==> src/rtl/mem_port_arbiter.sv <==
// mem_port_arbiter: shares one single-port synchronous RAM between instruction
// fetch (read-only) and the MEM stage (load/store). MEM has priority, and an
// aging counter makes sure a starved fetch eventually wins.
//
// Handshake: a requester raises req with its operands and holds them until its
// valid pulse. gnt is a combinational, single-cycle acknowledgement that is only
// ever issued in IDLE. The operands are latched on the clock edge that ends the
// grant cycle. valid is a one-cycle pulse in RESP. req is ignored outside IDLE,
// so a requester may drop or renew req on the edge that ends its valid cycle.
module mem_port_arbiter #(
  parameter int size         = 32,
  parameter int WAIT_STATES  = 0,
  parameter int STARVE_LIMIT = 3
) (
  input  logic            clk,
  input  logic            reset,
  input  logic            if_req_i,
  input  logic [size-1:0] if_addr_i,
  output logic            if_gnt_o,
  output logic            if_valid_o,
  output logic [size-1:0] if_rdata_o,
  input  logic            mem_req_i,
  input  logic            mem_we_i,
  input  logic [size-1:0] mem_addr_i,
  input  logic [size-1:0] mem_wdata_i,
  input  logic [2:0]      mem_ctrl_i,
  output logic            mem_gnt_o,
  output logic            mem_valid_o,
  output logic [size-1:0] mem_rdata_o,
  output logic            ram_en_o,
  output logic            ram_rw_o,
  output logic [size-1:0] ram_addr_o,
  output logic [size-1:0] ram_wdata_o,
  output logic [2:0]      ram_ctrl_o,
  input  logic [size-1:0] ram_rdata_i,
  output logic [1:0]      dbg_state_o
);

  typedef enum logic [1:0] {
    IDLE = 2'd0,
    BUSY = 2'd1,
    RESP = 2'd2
  } state_t;

  // A zero limit or zero wait states still needs a one-bit counter.
  localparam int CNT_W  = (STARVE_LIMIT > 0) ? $clog2(STARVE_LIMIT + 1) : 1;
  localparam int WCNT_W = (WAIT_STATES > 0) ? $clog2(WAIT_STATES + 1) : 1;
  localparam logic [CNT_W-1:0]  AGE_MAX   = CNT_W'(STARVE_LIMIT);
  localparam logic [WCNT_W-1:0] WCNT_LAST = WCNT_W'(WAIT_STATES);
  localparam logic [2:0]        CTRL_WORD = 3'b010;

  state_t            state_q, state_d;
  logic              owner_if_q;
  logic              we_q;
  logic [CNT_W-1:0]  age_q;
  logic [WCNT_W-1:0] wcnt_q;
  logic [size-1:0]   addr_q, wdata_q;
  logic [2:0]        ctrl_q;
  logic [size-1:0]   if_rdata_q, mem_rdata_q;
  logic              grant_if, grant_mem, busy_last;

  // Arbitration in IDLE and next-state selection.
  always_comb begin
    grant_if  = 1'b0;
    grant_mem = 1'b0;
    state_d   = state_q;
    busy_last = (wcnt_q == WCNT_LAST);
    case (state_q)
      IDLE: begin
        if (if_req_i && mem_req_i) begin
          if ((STARVE_LIMIT != 0) && (age_q == AGE_MAX)) grant_if = 1'b1;
          else                                           grant_mem = 1'b1;
        end else if (if_req_i) begin
          grant_if = 1'b1;
        end else if (mem_req_i) begin
          grant_mem = 1'b1;
        end
        if (grant_if || grant_mem) state_d = BUSY;
      end
      BUSY:    if (busy_last) state_d = RESP;
      RESP:    state_d = IDLE;
      default: state_d = IDLE;
    endcase
  end

  // State register.
  always_ff @(posedge clk) begin
    if (reset) state_q <= IDLE;
    else       state_q <= state_d;
  end

  // Latch the winner's operands on the grant edge; they stay put until the next grant.
  always_ff @(posedge clk) begin
    if (reset) begin
      owner_if_q <= 1'b0;
      we_q       <= 1'b0;
      addr_q     <= '0;
      wdata_q    <= '0;
      ctrl_q     <= '0;
    end else if (grant_if) begin
      owner_if_q <= 1'b1;
      we_q       <= 1'b0;
      addr_q     <= if_addr_i;
      ctrl_q     <= CTRL_WORD;
    end else if (grant_mem) begin
      owner_if_q <= 1'b0;
      we_q       <= mem_we_i;
      addr_q     <= mem_addr_i;
      wdata_q    <= mem_wdata_i;
      ctrl_q     <= mem_ctrl_i;
    end
  end

  // Wait-state counter: counts 0..WAIT_STATES while BUSY, idles at zero otherwise.
  always_ff @(posedge clk) begin
    if (reset)                 wcnt_q <= '0;
    else if (state_q == BUSY)  wcnt_q <= busy_last ? '0 : wcnt_q + WCNT_W'(1);
    else                       wcnt_q <= '0;
  end

  // Aging: count fetch losses to MEM, saturating; any fetch grant clears it.
  always_ff @(posedge clk) begin
    if (reset)                                              age_q <= '0;
    else if (grant_if)                                      age_q <= '0;
    else if (grant_mem && if_req_i && (age_q != AGE_MAX))   age_q <= age_q + CNT_W'(1);
  end

  // Capture read data in the last BUSY cycle into the owner's register; stores leave it alone.
  always_ff @(posedge clk) begin
    if (reset) begin
      if_rdata_q  <= '0;
      mem_rdata_q <= '0;
    end else if ((state_q == BUSY) && busy_last && !we_q) begin
      if (owner_if_q) if_rdata_q  <= ram_rdata_i;
      else            mem_rdata_q <= ram_rdata_i;
    end
  end

  assign if_gnt_o    = grant_if;
  assign mem_gnt_o   = grant_mem;
  assign ram_en_o    = (state_q == BUSY);
  assign ram_rw_o    = (state_q == BUSY) && we_q;
  assign ram_addr_o  = addr_q;
  assign ram_wdata_o = wdata_q;
  assign ram_ctrl_o  = ctrl_q;
  assign if_valid_o  = (state_q == RESP) && owner_if_q;
  assign mem_valid_o = (state_q == RESP) && !owner_if_q;
  assign if_rdata_o  = if_rdata_q;
  assign mem_rdata_o = mem_rdata_q;
  assign dbg_state_o = state_q;

endmodule

==> config.mk <==
export PLATFORM = asap7
export DESIGN_NAME = mem_port_arbiter
export DESIGN_NICKNAME = d
export VERILOG_FILES = /design/src/rtl/mem_port_arbiter.sv
export SDC_FILE = /design/constraint.sdc
export NUM_CORES = 1
export LEC_CHECK = 0
export BUFFER_PORTS_ARGS = -buffer_cell BUFx2_ASAP7_75t_R
export CAP_MARGIN = 40
export CELL_PAD_IN_SITES_DETAIL_PLACEMENT = 1
export CELL_PAD_IN_SITES_GLOBAL_PLACEMENT = 1
export CORE_ASPECT_RATIO = 0.8
export CORE_MARGIN = 1
export CORE_UTILIZATION = 42
export CORNER = TC
export CTS_CLUSTER_SIZE = 30
export DETAILED_ROUTE_END_ITERATION = 7
export MAX_ROUTING_LAYER = M5
export PLACE_DENSITY = 0.9
export SLEW_MARGIN = 20
export SYNTH_ARGS = -nofsm -noshare
export SYNTH_HDL_FRONTEND = slang
export SYNTH_SLANG_ARGS = --single-unit
==> constraint.sdc <==
# times in ps, capacitances in fF
create_clock -name clk -period 400 [get_ports clk]
set_input_delay 0 -clock clk [delete_from_list [all_inputs] [get_ports clk]]
set_output_delay 0 -clock clk [all_outputs]
set_load 0.5 [all_outputs]
==> PnR_summary.wiki, run 1 <==
{| class="wikitable"
! Metric !! Value
|-
| Run status || finished, final reports clean
|-
| Setup Crit Path Kind || flip-flop to output pin
|-
| Number of violations of the max-capacitance limit || 0
|-
| Via count of the first global-routing pass || 9366
|-
| Final number of setup-violating endpoints || 0
|-
| Peak supply drop || 4.54 mV
|-
| Top-level I/O count || 275
|-
| First-pass detailed-route iteration total || 5
|-
| Fmax || 2580 MHz
|-
| Overall via count from detail_route || 10953
|-
| Yosys synthesis warning count || 1
|-
| Wire length of the first global-routing pass || 5250 um
|-
| Most used cells in the layout excluding fill and tap cells || BUFx2_ASAP7_75t_R (652), INVx1_ASAP7_75t_R (169), DFFHQNx1_ASAP7_75t_R (137)
|-
| Post-synthesis instance area || 98.9 um2
|-
| Max Fanout on Critical Path || 31
|-
| Die width || 19.2 um
|-
| Count of H-tree levels built during CTS || 4
|-
| Drt via density || 7.45
|-
| Global route overflow || 0
|-
| Overall global routing resource usage || 18.4%
|-
| Residual DRC count || 0
|-
| WP data arrival || 387 ps
|-
| Layout cell share with drive strength beyond 1 || 67.0%
|-
| Most frequent standard cell in the layout excluding fill and tap cells || BUFx2_ASAP7_75t_R
|-
| Power per standard cell area || 8130 mW/mm2
|-
| Syn_nets || 886
|-
| Critical Path End Type || output pin
|-
| Static leakage power || 0.138 uW
|-
| Starting utilization of the core area || 42.8%
|-
| TNS Setup || 0 ps
|-
| Multi-input logic area || 43.8 um2
|-
| Drt first-iter violations || 284
|-
| Weighted congestion at the end of routability-driven global placement || 0.605
|-
| Sequential fraction of the synthesis area || 40.7%
|-
| Post-Place Worst Slack || 84.3 ps
|-
| Post-route fraction of the period consumed by the critical path || 96.7%
|-
| CTS tree || done
|-
| Utilization after layout || 65.0%
|-
| Number of library cell types mapped by synthesis || 23
|-
| Number of cells upsized or downsized after cts || 0
|-
| ANT nets after route || 0
|-
| Type of element launching the critical path || flip-flop
|-
| Synthesized instance count || 750
|-
| Placement Rows || 50
|-
| Number of hold violations in the final report || 0
|-
| Number of diodes || 0
|-
| Synthesis-to-layout area growth || 51.8%
|-
| Critical Path RT || 400 ps
|-
| Max-Slew Margin vs Limit || 34.8%
|-
| Final-report max-slew violation count || 0
|-
| Clock tree root driver cell || BUFx4_ASAP7_75t_R
|-
| PortBufs || 274
|-
| Tmin final || 387 ps
|-
| Smallest setup slack after layout || 13.1 ps
|-
| CTS sink count || 138
|-
| Number of filler instances in the final layout || 1934
|-
| Number of buffers on the longest clock path || 2
|-
| Sum of routed wire length over all layers || 4420 um
|-
| Die Ht || 15.7 um
|-
| FF/Latch Area || 40.3 um2
|-
| Core area || 231 um2
|-
| Mean cell area of the mapped netlist || 0.132 um2
|-
| Class of the worst hold path || input port to flip-flop
|-
| Final total power || 1220 uW
|-
| Transition at the pin with the smallest max-transition slack || 209 ps
|-
| Post-detailed-placement half-perimeter wirelength || 1910 um
|-
| Maximum number of pins on one net before global-route repair || 75
|-
| Layout Nets || 1495
|-
| Routed length per placed instance || 3.00 um
|-
| Cts bufs inserted || 17
|-
| Setup repair after global routing missed its margin || false
|-
| Clock Skew || 7.93 ps
|-
| Clock transition at the register clock pins on the worst setup and hold paths after CTS || 16 ps
|-
| Register bit total from synthesis || 138
|-
| Skew-Pair Late Insertion Delay || 88 ps
|-
| DIE AREA || 301 um2
|}
## power breakdown
group	total, uW	switching, uW	internal [uW]
Combinational	309	146	163
Clock	442	181	260
Sequential	470	15.2	454
Total	1220	343	877
## logic make-up after synthesis
| group | after synthesis | synth area share [%] |
|---|---|---|
| buffers and inverters | 255 | 14.9 |
| AOI/OAI and AO/OA | 209 | 28.4 |
| and+or+nand+nor | 146 | 15.8 |
| DFF | 138 | 40.7 |
| xor gates and xnor gates | 1 | 0.162 |
| other | 1 | 0.0442 |
## Yosys cell counts
master                instances  area [um2]
INVx1_ASAP7_75t_R           170        7.44
DFFHQNx1_ASAP7_75t_R        138        40.2
OA211x2_ASAP7_75t_R         132        15.4
OR5x1_ASAP7_75t_R            64        7.46
BUFx2_ASAP7_75t_R            54        3.94
AO211x2_ASAP7_75t_R          36        8.40
OA21x2_ASAP7_75t_R           36        3.67
NAND2x1_ASAP7_75t_R          34        2.97
OR4x1_ASAP7_75t_R            33        3.37
BUFx3_ASAP7_75t_R            13        1.14
BUFx6f_ASAP7_75t_R           12        1.75
AND3x1_ASAP7_75t_R            5       0.437
AND2x2_ASAP7_75t_R            3       0.262
AOI21x1_ASAP7_75t_R           3       0.350
BUFx4f_ASAP7_75t_R            3       0.350
INVx2_ASAP7_75t_R             3       0.175
NOR2x1_ASAP7_75t_R            3       0.262
AND5x1_ASAP7_75t_R            2       0.233
NAND3x2_ASAP7_75t_R           2       0.583
OA22x2_ASAP7_75t_R            1       0.146
OAI21x1_ASAP7_75t_R           1       0.117
TIELOx1_ASAP7_75t_R           1      0.0437
XOR2x2_ASAP7_75t_R            1       0.160
## critical path, cell delays in order (launching register included)
cell and delay, ps:
DFFHQNx1_ASAP7_75t_R 83, BUFx3_ASAP7_75t_R 40, NAND3x2_ASAP7_75t_R 41, AOI21x1_ASAP7_75t_R 40
BUFx3_ASAP7_75t_R 54, BUFx2_ASAP7_75t_R 35
## through the flow
stage                     cells  area (um2)  hold slack, ps
after floorplan             750        98.9           -5.29
after global placement     1059         116            17.5
after detailed placement   1059         116            17.8
after CTS                  1309         138           -34.0
after global routing       1471         150            1.15
final                      1471         150            1.72
## metal layers
layer | up-vias | routed length [um] | track usage [%]
M5 | 0 | 282 | 4.81
M6 | 0 | 0 | -
M3 | 1014 | 2260 | 30.5
M7 | - | 0 | -
M2 | 5801 | 1330 | 26.3
M4 | 270 | 543 | 7.07
M1 | 3868 | - | -
## registers in the layout (all words and copies together), names as in the netlist
signal and count:
age_q 2, dbg_state_o 2, if_rdata_o 32, mem_rdata_o 32, owner_if_q 1, ram_addr_o 32, ram_ctrl_o 3, ram_wdata_o 32
wcnt_q 1, we_q 1
## repair_timing
action	CTS	global route
hold buffers	219	158
endpoints found under the hold margin	133	105
setup buffers	0	0
## layout make-up
cell class	instances	area share, %
Sequential cell	138	26.8
Clock buffer	25	3.28
Tap cell	100	1.94
Inverter	173	5.08
Multi-Input combinational cell	356	29.2
Clock inverter	6	0.369
Tie cell	1	0.0291
Timing Repair Buffer	672	33.3
## worst paths after layout
check	cells after the start	slack, ps	endpoint	startpoint
min	5	2	mem_rdata_o[29]	ram_rdata_i[29]
min reg2reg	1	74	dbg_state_o[1]	wcnt_q
max	5	13	mem_gnt_o	dbg_state_o[1]
max reg2reg	6	43	ram_addr_o[31]	dbg_state_o[0]
Power figures use the tool's default switching activity.
==> run 2: changes to the inputs <==
--- a/config.mk
+++ b/config.mk
@@ -17,6 +17,7 @@
 export DETAILED_ROUTE_END_ITERATION = 7
 export MAX_ROUTING_LAYER = M5
 export PLACE_DENSITY = 0.9
+export SETUP_SLACK_MARGIN = 2.0
 export SLEW_MARGIN = 20
 export SYNTH_ARGS = -nofsm -noshare
 export SYNTH_HDL_FRONTEND = slang
==> constraint.sdc (replaced) <==
# times in ps, capacitances in fF
create_clock -name clk -period 480 [get_ports clk]
set_input_delay 0 -clock clk [delete_from_list [all_inputs] [get_ports clk]]
set_output_delay 0 -clock clk [all_outputs]
set_load 0.5 [all_outputs]
==> PnR_summary.wiki, run 2 (synthesis gave the netlist of run 1 again) <==
{| class="wikitable"
! Metric !! Value
|-
| Run status || finished, final reports clean
|-
| Max-Slew Margin vs Limit || 22.8%
|-
| Overall via count from detail_route || 10936
|-
| Most used cells in the layout excluding fill and tap cells || BUFx2_ASAP7_75t_R (649), INVx1_ASAP7_75t_R (169), DFFHQNx1_ASAP7_75t_R (137)
|-
| Sum of routed wire length over all layers || 4410 um
|-
| Drt via density || 7.47
|-
| Skew-Pair Late Insertion Delay || 86 ps
|-
| Post-route fraction of the period consumed by the critical path || 78.4%
|-
| PortBufs || 274
|-
| Final number of setup-violating endpoints || 0
|-
| Weighted congestion at the end of routability-driven global placement || 0.598
|-
| Placement Rows || 50
|-
| Drt first-iter violations || 323
|-
| Number of cells upsized or downsized after cts || 0
|-
| Critical Path RT || 480 ps
|-
| WP data arrival || 376 ps
|-
| Number of violations of the max-capacitance limit || 0
|-
| First-pass detailed-route iteration total || 6
|-
| Cts bufs inserted || 17
|-
| Maximum number of pins on one net before global-route repair || 75
|-
| Cell depth of the worst hold path || 5
|-
| Number of filler instances in the final layout || 1920
|-
| Final-report max-slew violation count || 0
|-
| Layout cell share with drive strength beyond 1 || 66.9%
|-
| Clock transition at the register clock pins on the worst setup and hold paths after CTS || 16 ps
|-
| Setup repair after global routing missed its margin || false
|-
| Overall global routing resource usage || 18.3%
|-
| Synthesis-to-layout area growth || 51.3%
|-
| Type of element launching the critical path || flip-flop
|-
| Capturing point of the worst reg2reg path || ram_addr_o[8]
|-
| ANT nets after route || 0
|-
| Fmax || 2660 MHz
|-
| Top-level I/O count || 275
|-
| Number of buffers inserted by post-CTS setup repair || 0
|-
| Tmin final || 376 ps
|-
| Sequence of cells on the critical path || INVx2 > AND3x1 > BUFx2
|-
| Die Ht || 15.7 um
|-
| Clock Skew || 7.41 ps
|-
| Number of diodes || 0
|-
| Wire length of the first global-routing pass || 5270 um
|-
| Count of H-tree levels built during CTS || 4
|-
| TNS Setup || 0 ps
|-
| Starting utilization of the core area || 42.8%
|-
| Via count of the first global-routing pass || 9430
|-
| Setup Crit Path Kind || flip-flop to output pin
|-
| Master of the slowest instance on the critical path || INVx2_ASAP7_75t_R
|-
| Number of hold violations in the final report || 0
|-
| Critical Path End Type || output pin
|-
| Core area || 231 um2
|-
| CTS Hold Bufs || 218
|-
| Residual DRC count || 0
|-
| Die width || 19.2 um
|-
| Clock tree root driver cell || BUFx4_ASAP7_75t_R
|-
| Layout Nets || 1488
|-
| Power per standard cell area || 6790 mW/mm2
|-
| Smallest setup slack after layout || 104 ps
|-
| Peak supply drop || 2.58 mV
|-
| Max Fanout on Critical Path || 67
|-
| Post-Place Worst Slack || 148 ps
|-
| Post-detailed-placement half-perimeter wirelength || 1900 um
|-
| Global route overflow || 0
|-
| Critical register-to-register path startpoint || dbg_state_o[1]
|-
| Most frequent standard cell in the layout excluding fill and tap cells || BUFx2_ASAP7_75t_R
|-
| Reg2Reg Setup Slack || 111 ps
|-
| Hold-critical path endpoint || ram_addr_o[31]
|-
| CTS sink count || 138
|-
| DIE AREA || 301 um2
|-
| Hold path startpoint || if_addr_i[31]
|-
| Routed length per placed instance || 3.01 um
|-
| CTS tree || done
|-
| Number of buffers on the longest clock path || 2
|-
| Static leakage power || 0.137 uW
|-
| R2R cell count || 6
|-
| Largest stage delay, worst path || 109 ps
|-
| Class of the worst hold path || input port to flip-flop
|-
| Transition at the pin with the smallest max-transition slack || 247 ps
|}
## run 2: changes by cell type in the layout (fill, tap and decap cells not counted), sizes merged
cell / change
BUF: -7
## run 2: worst max-delay path by stage
stage,startpoint,end,slack (ps),cells after the start
after global placement,dbg_state_o[1],ram_addr_o[6],146,4
after CTS,dbg_state_o[1],if_valid_o,116,3
after global routing,dbg_state_o[1],mem_valid_o,89,3
after detailed placement,dbg_state_o[1],ram_addr_o[8],148,5
final,dbg_state_o[1],mem_valid_o,104,3
after floorplan,age_q[0],ram_wdata_o[12],247,4
## run 2: power by group
part           total [uW]  switching (uW)  internal [uW]
Combinational         259             122            137
Sequential            391            12.9            378
Clock                 365             151            214
## run 2: worst max-delay path: cells and delay by family (launching register included)
family,cells,cell delay (ps)
buffers and inverters,2,129
AND/OR/NAND/NOR,1,48
flip-flops,1,96
## run 2: final cells by class
type	instances	area, um2	share of cell area (%)
repair buffers	665	49.5	33.1
multi-input cells	356	43.8	29.3
flip-flops and latches	138	40.3	26.9
inverters	173	7.63	5.10
clock buffers	25	4.88	3.26
well taps	100	2.92	1.95
clock inverters	6	0.554	0.370
tie cells	1	0.0437	0.0292
## run 2: per-layer routing
metal / vias up / track usage (%) / wire (um)
M1: 3855 / - / -
M2: 5826 / 26.5 / 1350
M3: 998 / 30.3 / 2270
M4: 257 / 6.77 / 524
M5: 0 / 4.62 / 268
M6: 0 / - / 0
M7: - / - / 0
## run 2: per-stage QoR
stage | power, uW | hold WS, ps | util, % | area, um2 | cells
2_1_floorplan | 525 | -5.29 | - | 98.9 | 750
3_3_place_gp | 575 | 18.2 | 50.1 | 116 | 1053
3_5_place_dp | 581 | 19.0 | 50.3 | 116 | 1056
4_1_cts | 964 | -34.5 | 59.5 | 138 | 1305
5_1_grt | 1030 | -0.195 | 64.8 | 150 | 1464
6_report | 1020 | 3.24 | 64.8 | 150 | 1464
==> run 3: changes to the inputs <==
--- a/config.mk
+++ b/config.mk
@@ -11,12 +11,12 @@
 export CELL_PAD_IN_SITES_GLOBAL_PLACEMENT = 1
 export CORE_ASPECT_RATIO = 0.8
 export CORE_MARGIN = 1
-export CORE_UTILIZATION = 42
+export CORE_UTILIZATION = 39
 export CORNER = TC
 export CTS_CLUSTER_SIZE = 30
 export DETAILED_ROUTE_END_ITERATION = 7
 export MAX_ROUTING_LAYER = M5
-export PLACE_DENSITY = 0.9
+export PLACE_DENSITY = 0.85
 export SETUP_SLACK_MARGIN = 2.0
 export SLEW_MARGIN = 20
 export SYNTH_ARGS = -nofsm -noshare
==> constraint.sdc (replaced) <==
# times in ps, capacitances in fF
create_clock -name clk -period 385 [get_ports clk]
set_input_delay 0 -clock clk [delete_from_list [all_inputs] [get_ports clk]]
set_output_delay 0 -clock clk [all_outputs]
set_load 0.5 [all_outputs]
==> PnR_summary.wiki, run 3 (synthesis gave the netlist of run 1 again) <==
{| class="wikitable"
! Metric !! Value
|-
| Run status || finished, final reports clean
|-
| Family of cells with the greatest summed delay on the critical path || simple AND/OR/NAND/NOR gates
|-
| Skew-Pair Late Insertion Delay || 85 ps
|-
| Synthesis-to-layout area growth || 52.0%
|-
| Top-level I/O count || 275
|-
| Final number of setup-violating endpoints || 0
|-
| Max Fanout on Critical Path || 17
|-
| Fmax || 2970 MHz
|-
| CTS sink count || 138
|-
| Number of cells on the critical path || 3
|-
| Largest stage delay, worst path || 95 ps
|-
| Sum of routed wire length over all layers || 4230 um
|-
| Type of element launching the critical path || flip-flop
|-
| Number of filler instances in the final layout || 1992
|-
| Number of violations of the max-capacitance limit || 0
|-
| Cts bufs inserted || 17
|-
| ANT nets after route || 0
|-
| Setup Crit Path Kind || flip-flop to output pin
|-
| Number of buffers on the longest clock path || 2
|-
| Cell depth of the worst hold path || 5
|-
| CTS tree || done
|-
| Weighted congestion at the end of routability-driven global placement || 0.590
|-
| Routed length per placed instance || 2.88 um
|-
| Overall global routing resource usage || 17.2%
|-
| Drt via density || 7.28
|-
| First-pass detailed-route iteration total || 4
|-
| TNS Setup || 0 ps
|-
| Power per standard cell area || 8630 mW/mm2
|-
| Residual DRC count || 0
|-
| R2R cell count || 5
|-
| Critical Path End Type || output pin
|-
| Drt first-iter violations || 255
|-
| Clock Skew || 5.85 ps
|-
| CP bufs+invs || 1
|-
| Final-report max-slew violation count || 0
|-
| Final total power || 1300 uW
|-
| Multi-input logic area || 43.8 um2
|-
| Placement Rows || 52
|-
| Class of the worst hold path || input port to flip-flop
|-
| Number of hold violations in the final report || 0
|-
| Global route overflow || 0
|-
| Count of H-tree levels built during CTS || 4
|-
| Clock tree root driver cell || BUFx4_ASAP7_75t_R
|-
| Static leakage power || 0.137 uW
|-
| Transition at the pin with the smallest max-transition slack || 182 ps
|-
| FF/Latch Area || 40.3 um2
|-
| Via count of the first global-routing pass || 9480
|-
| Number of diodes || 0
|-
| Clock transition at the register clock pins on the worst setup and hold paths after CTS || 18 ps
|-
| Number of buffers inserted by post-CTS setup repair || 0
|-
| Peak supply drop || 3.50 mV
|-
| Most frequent standard cell in the layout excluding fill and tap cells || BUFx2_ASAP7_75t_R
|-
| Starting utilization of the core area || 39.6%
|-
| Tmin final || 337 ps
|-
| Core area || 249 um2
|-
| Wire length of the first global-routing pass || 5260 um
|-
| Layout Nets || 1486
|-
| Layout cell share with drive strength beyond 1 || 66.8%
|-
| PortBufs || 274
|-
| DIE AREA || 322 um2
|-
| Setup repair after global routing missed its margin || false
|-
| Sequence of cells on the critical path || NAND3x2 > NOR2x1 > BUFx2
|-
| Post-detailed-placement half-perimeter wirelength || 1900 um
|-
| WP data arrival || 337 ps
|-
| Master of the slowest instance on the critical path || DFFHQNx1_ASAP7_75t_R
|-
| Critical Path RT || 385 ps
|-
| Post-route fraction of the period consumed by the critical path || 87.6%
|-
| Maximum number of pins on one net before global-route repair || 68
|-
| Overall via count from detail_route || 10687
|-
| Most used cells in the layout excluding fill and tap cells || BUFx2_ASAP7_75t_R (643), INVx1_ASAP7_75t_R (169), DFFHQNx1_ASAP7_75t_R (137)
|-
| Max-Slew Margin vs Limit || 43.2%
|-
| Die Ht || 16.2 um
|-
| Die width || 19.8 um
|}
==> run 3: changes by cell type in the layout (fill, tap and decap cells not counted) <==
cell and delta:
BUFx24_ASAP7_75t_R +2, BUFx6f_ASAP7_75t_R +5, INVx3_ASAP7_75t_R -1, BUFx16f_ASAP7_75t_R -2, BUFx3_ASAP7_75t_R +2, BUFx2_ASAP7_75t_R -6
BUFx4f_ASAP7_75t_R -2, CKINVDCx6p67_ASAP7_75t_R +2, BUFx12f_ASAP7_75t_R -1, BUFx10_ASAP7_75t_R -3, INVx6_ASAP7_75t_R +3
==> run 3: final timing paths <==
kind	startpoint	endpoint	slack [ps]
setup / recovery	dbg_state_o[1]	if_gnt_o	48
hold / removal	ram_rdata_i[12]	if_rdata_o[12]	3
setup reg to reg	dbg_state_o[1]	ram_addr_o[28]	49
hold reg to reg	wcnt_q	dbg_state_o[1]	69
==> run 3: layout make-up <==
cell class | instances | area share [%]
multi-input cells | 356 | 29.2
well taps | 104 | 2.02
tie cells | 1 | 0.0291
repair buffers | 663 | 32.7
clock inverters | 10 | 1.02
inverters | 173 | 5.07
flip-flops and latches | 138 | 26.8
clock buffers | 22 | 3.27
==> run 3: worst reg2reg max path: stages, from the launching register on <==
cell and delay, ps:
DFFHQNx1_ASAP7_75t_R 95, OA211x2_ASAP7_75t_R 67, BUFx3_ASAP7_75t_R 43, OA21x2_ASAP7_75t_R 65
OA211x2_ASAP7_75t_R 40, BUFx2_ASAP7_75t_R 22
==> run 3: per-stage QoR <==
| stage | hold WS, ps | std cells | setup WS [ps] | utilization [%] | area (um2) |
|---|---|---|---|---|---|
| finish | 3.12 | 1467 | 47.8 | 60.3 | 150 |
| global route | -0.334 | 1467 | 34.0 | 60.3 | 150 |
| CTS | -34.6 | 1317 | 51.9 | 55.8 | 139 |
| detailed placement | 20.2 | 1064 | 82.7 | 46.8 | 117 |
| global placement | 17.9 | 1064 | 87.9 | 46.8 | 117 |
| floorplan | -5.29 | 750 | 152 | - | 98.9 |
==> run 3: layer usage <==
metal	part of all wire [%]	track usage (%)	up-vias	routed length, um
M7	0	-	-	0
M4	11	5.78	237	457
M1	-	-	3851	-
M2	31	25.0	5707	1320
M5	5.2	4.52	0	218
M3	53	28.7	892	2240
M6	0	-	0	0
==> run 3: where the power goes <==
part	total [uW]	switching [uW]	internal (uW)
logic	317	149	168
registers	485	14.3	471
clock network	495	209	286
total	1300	373	925
==> run 3: timing repair <==
action,in CTS,in global routing
hold buffers,221,148
hold endpoints to repair,134,106
endpoints found under the setup margin,0,0
resized for setup,0,0
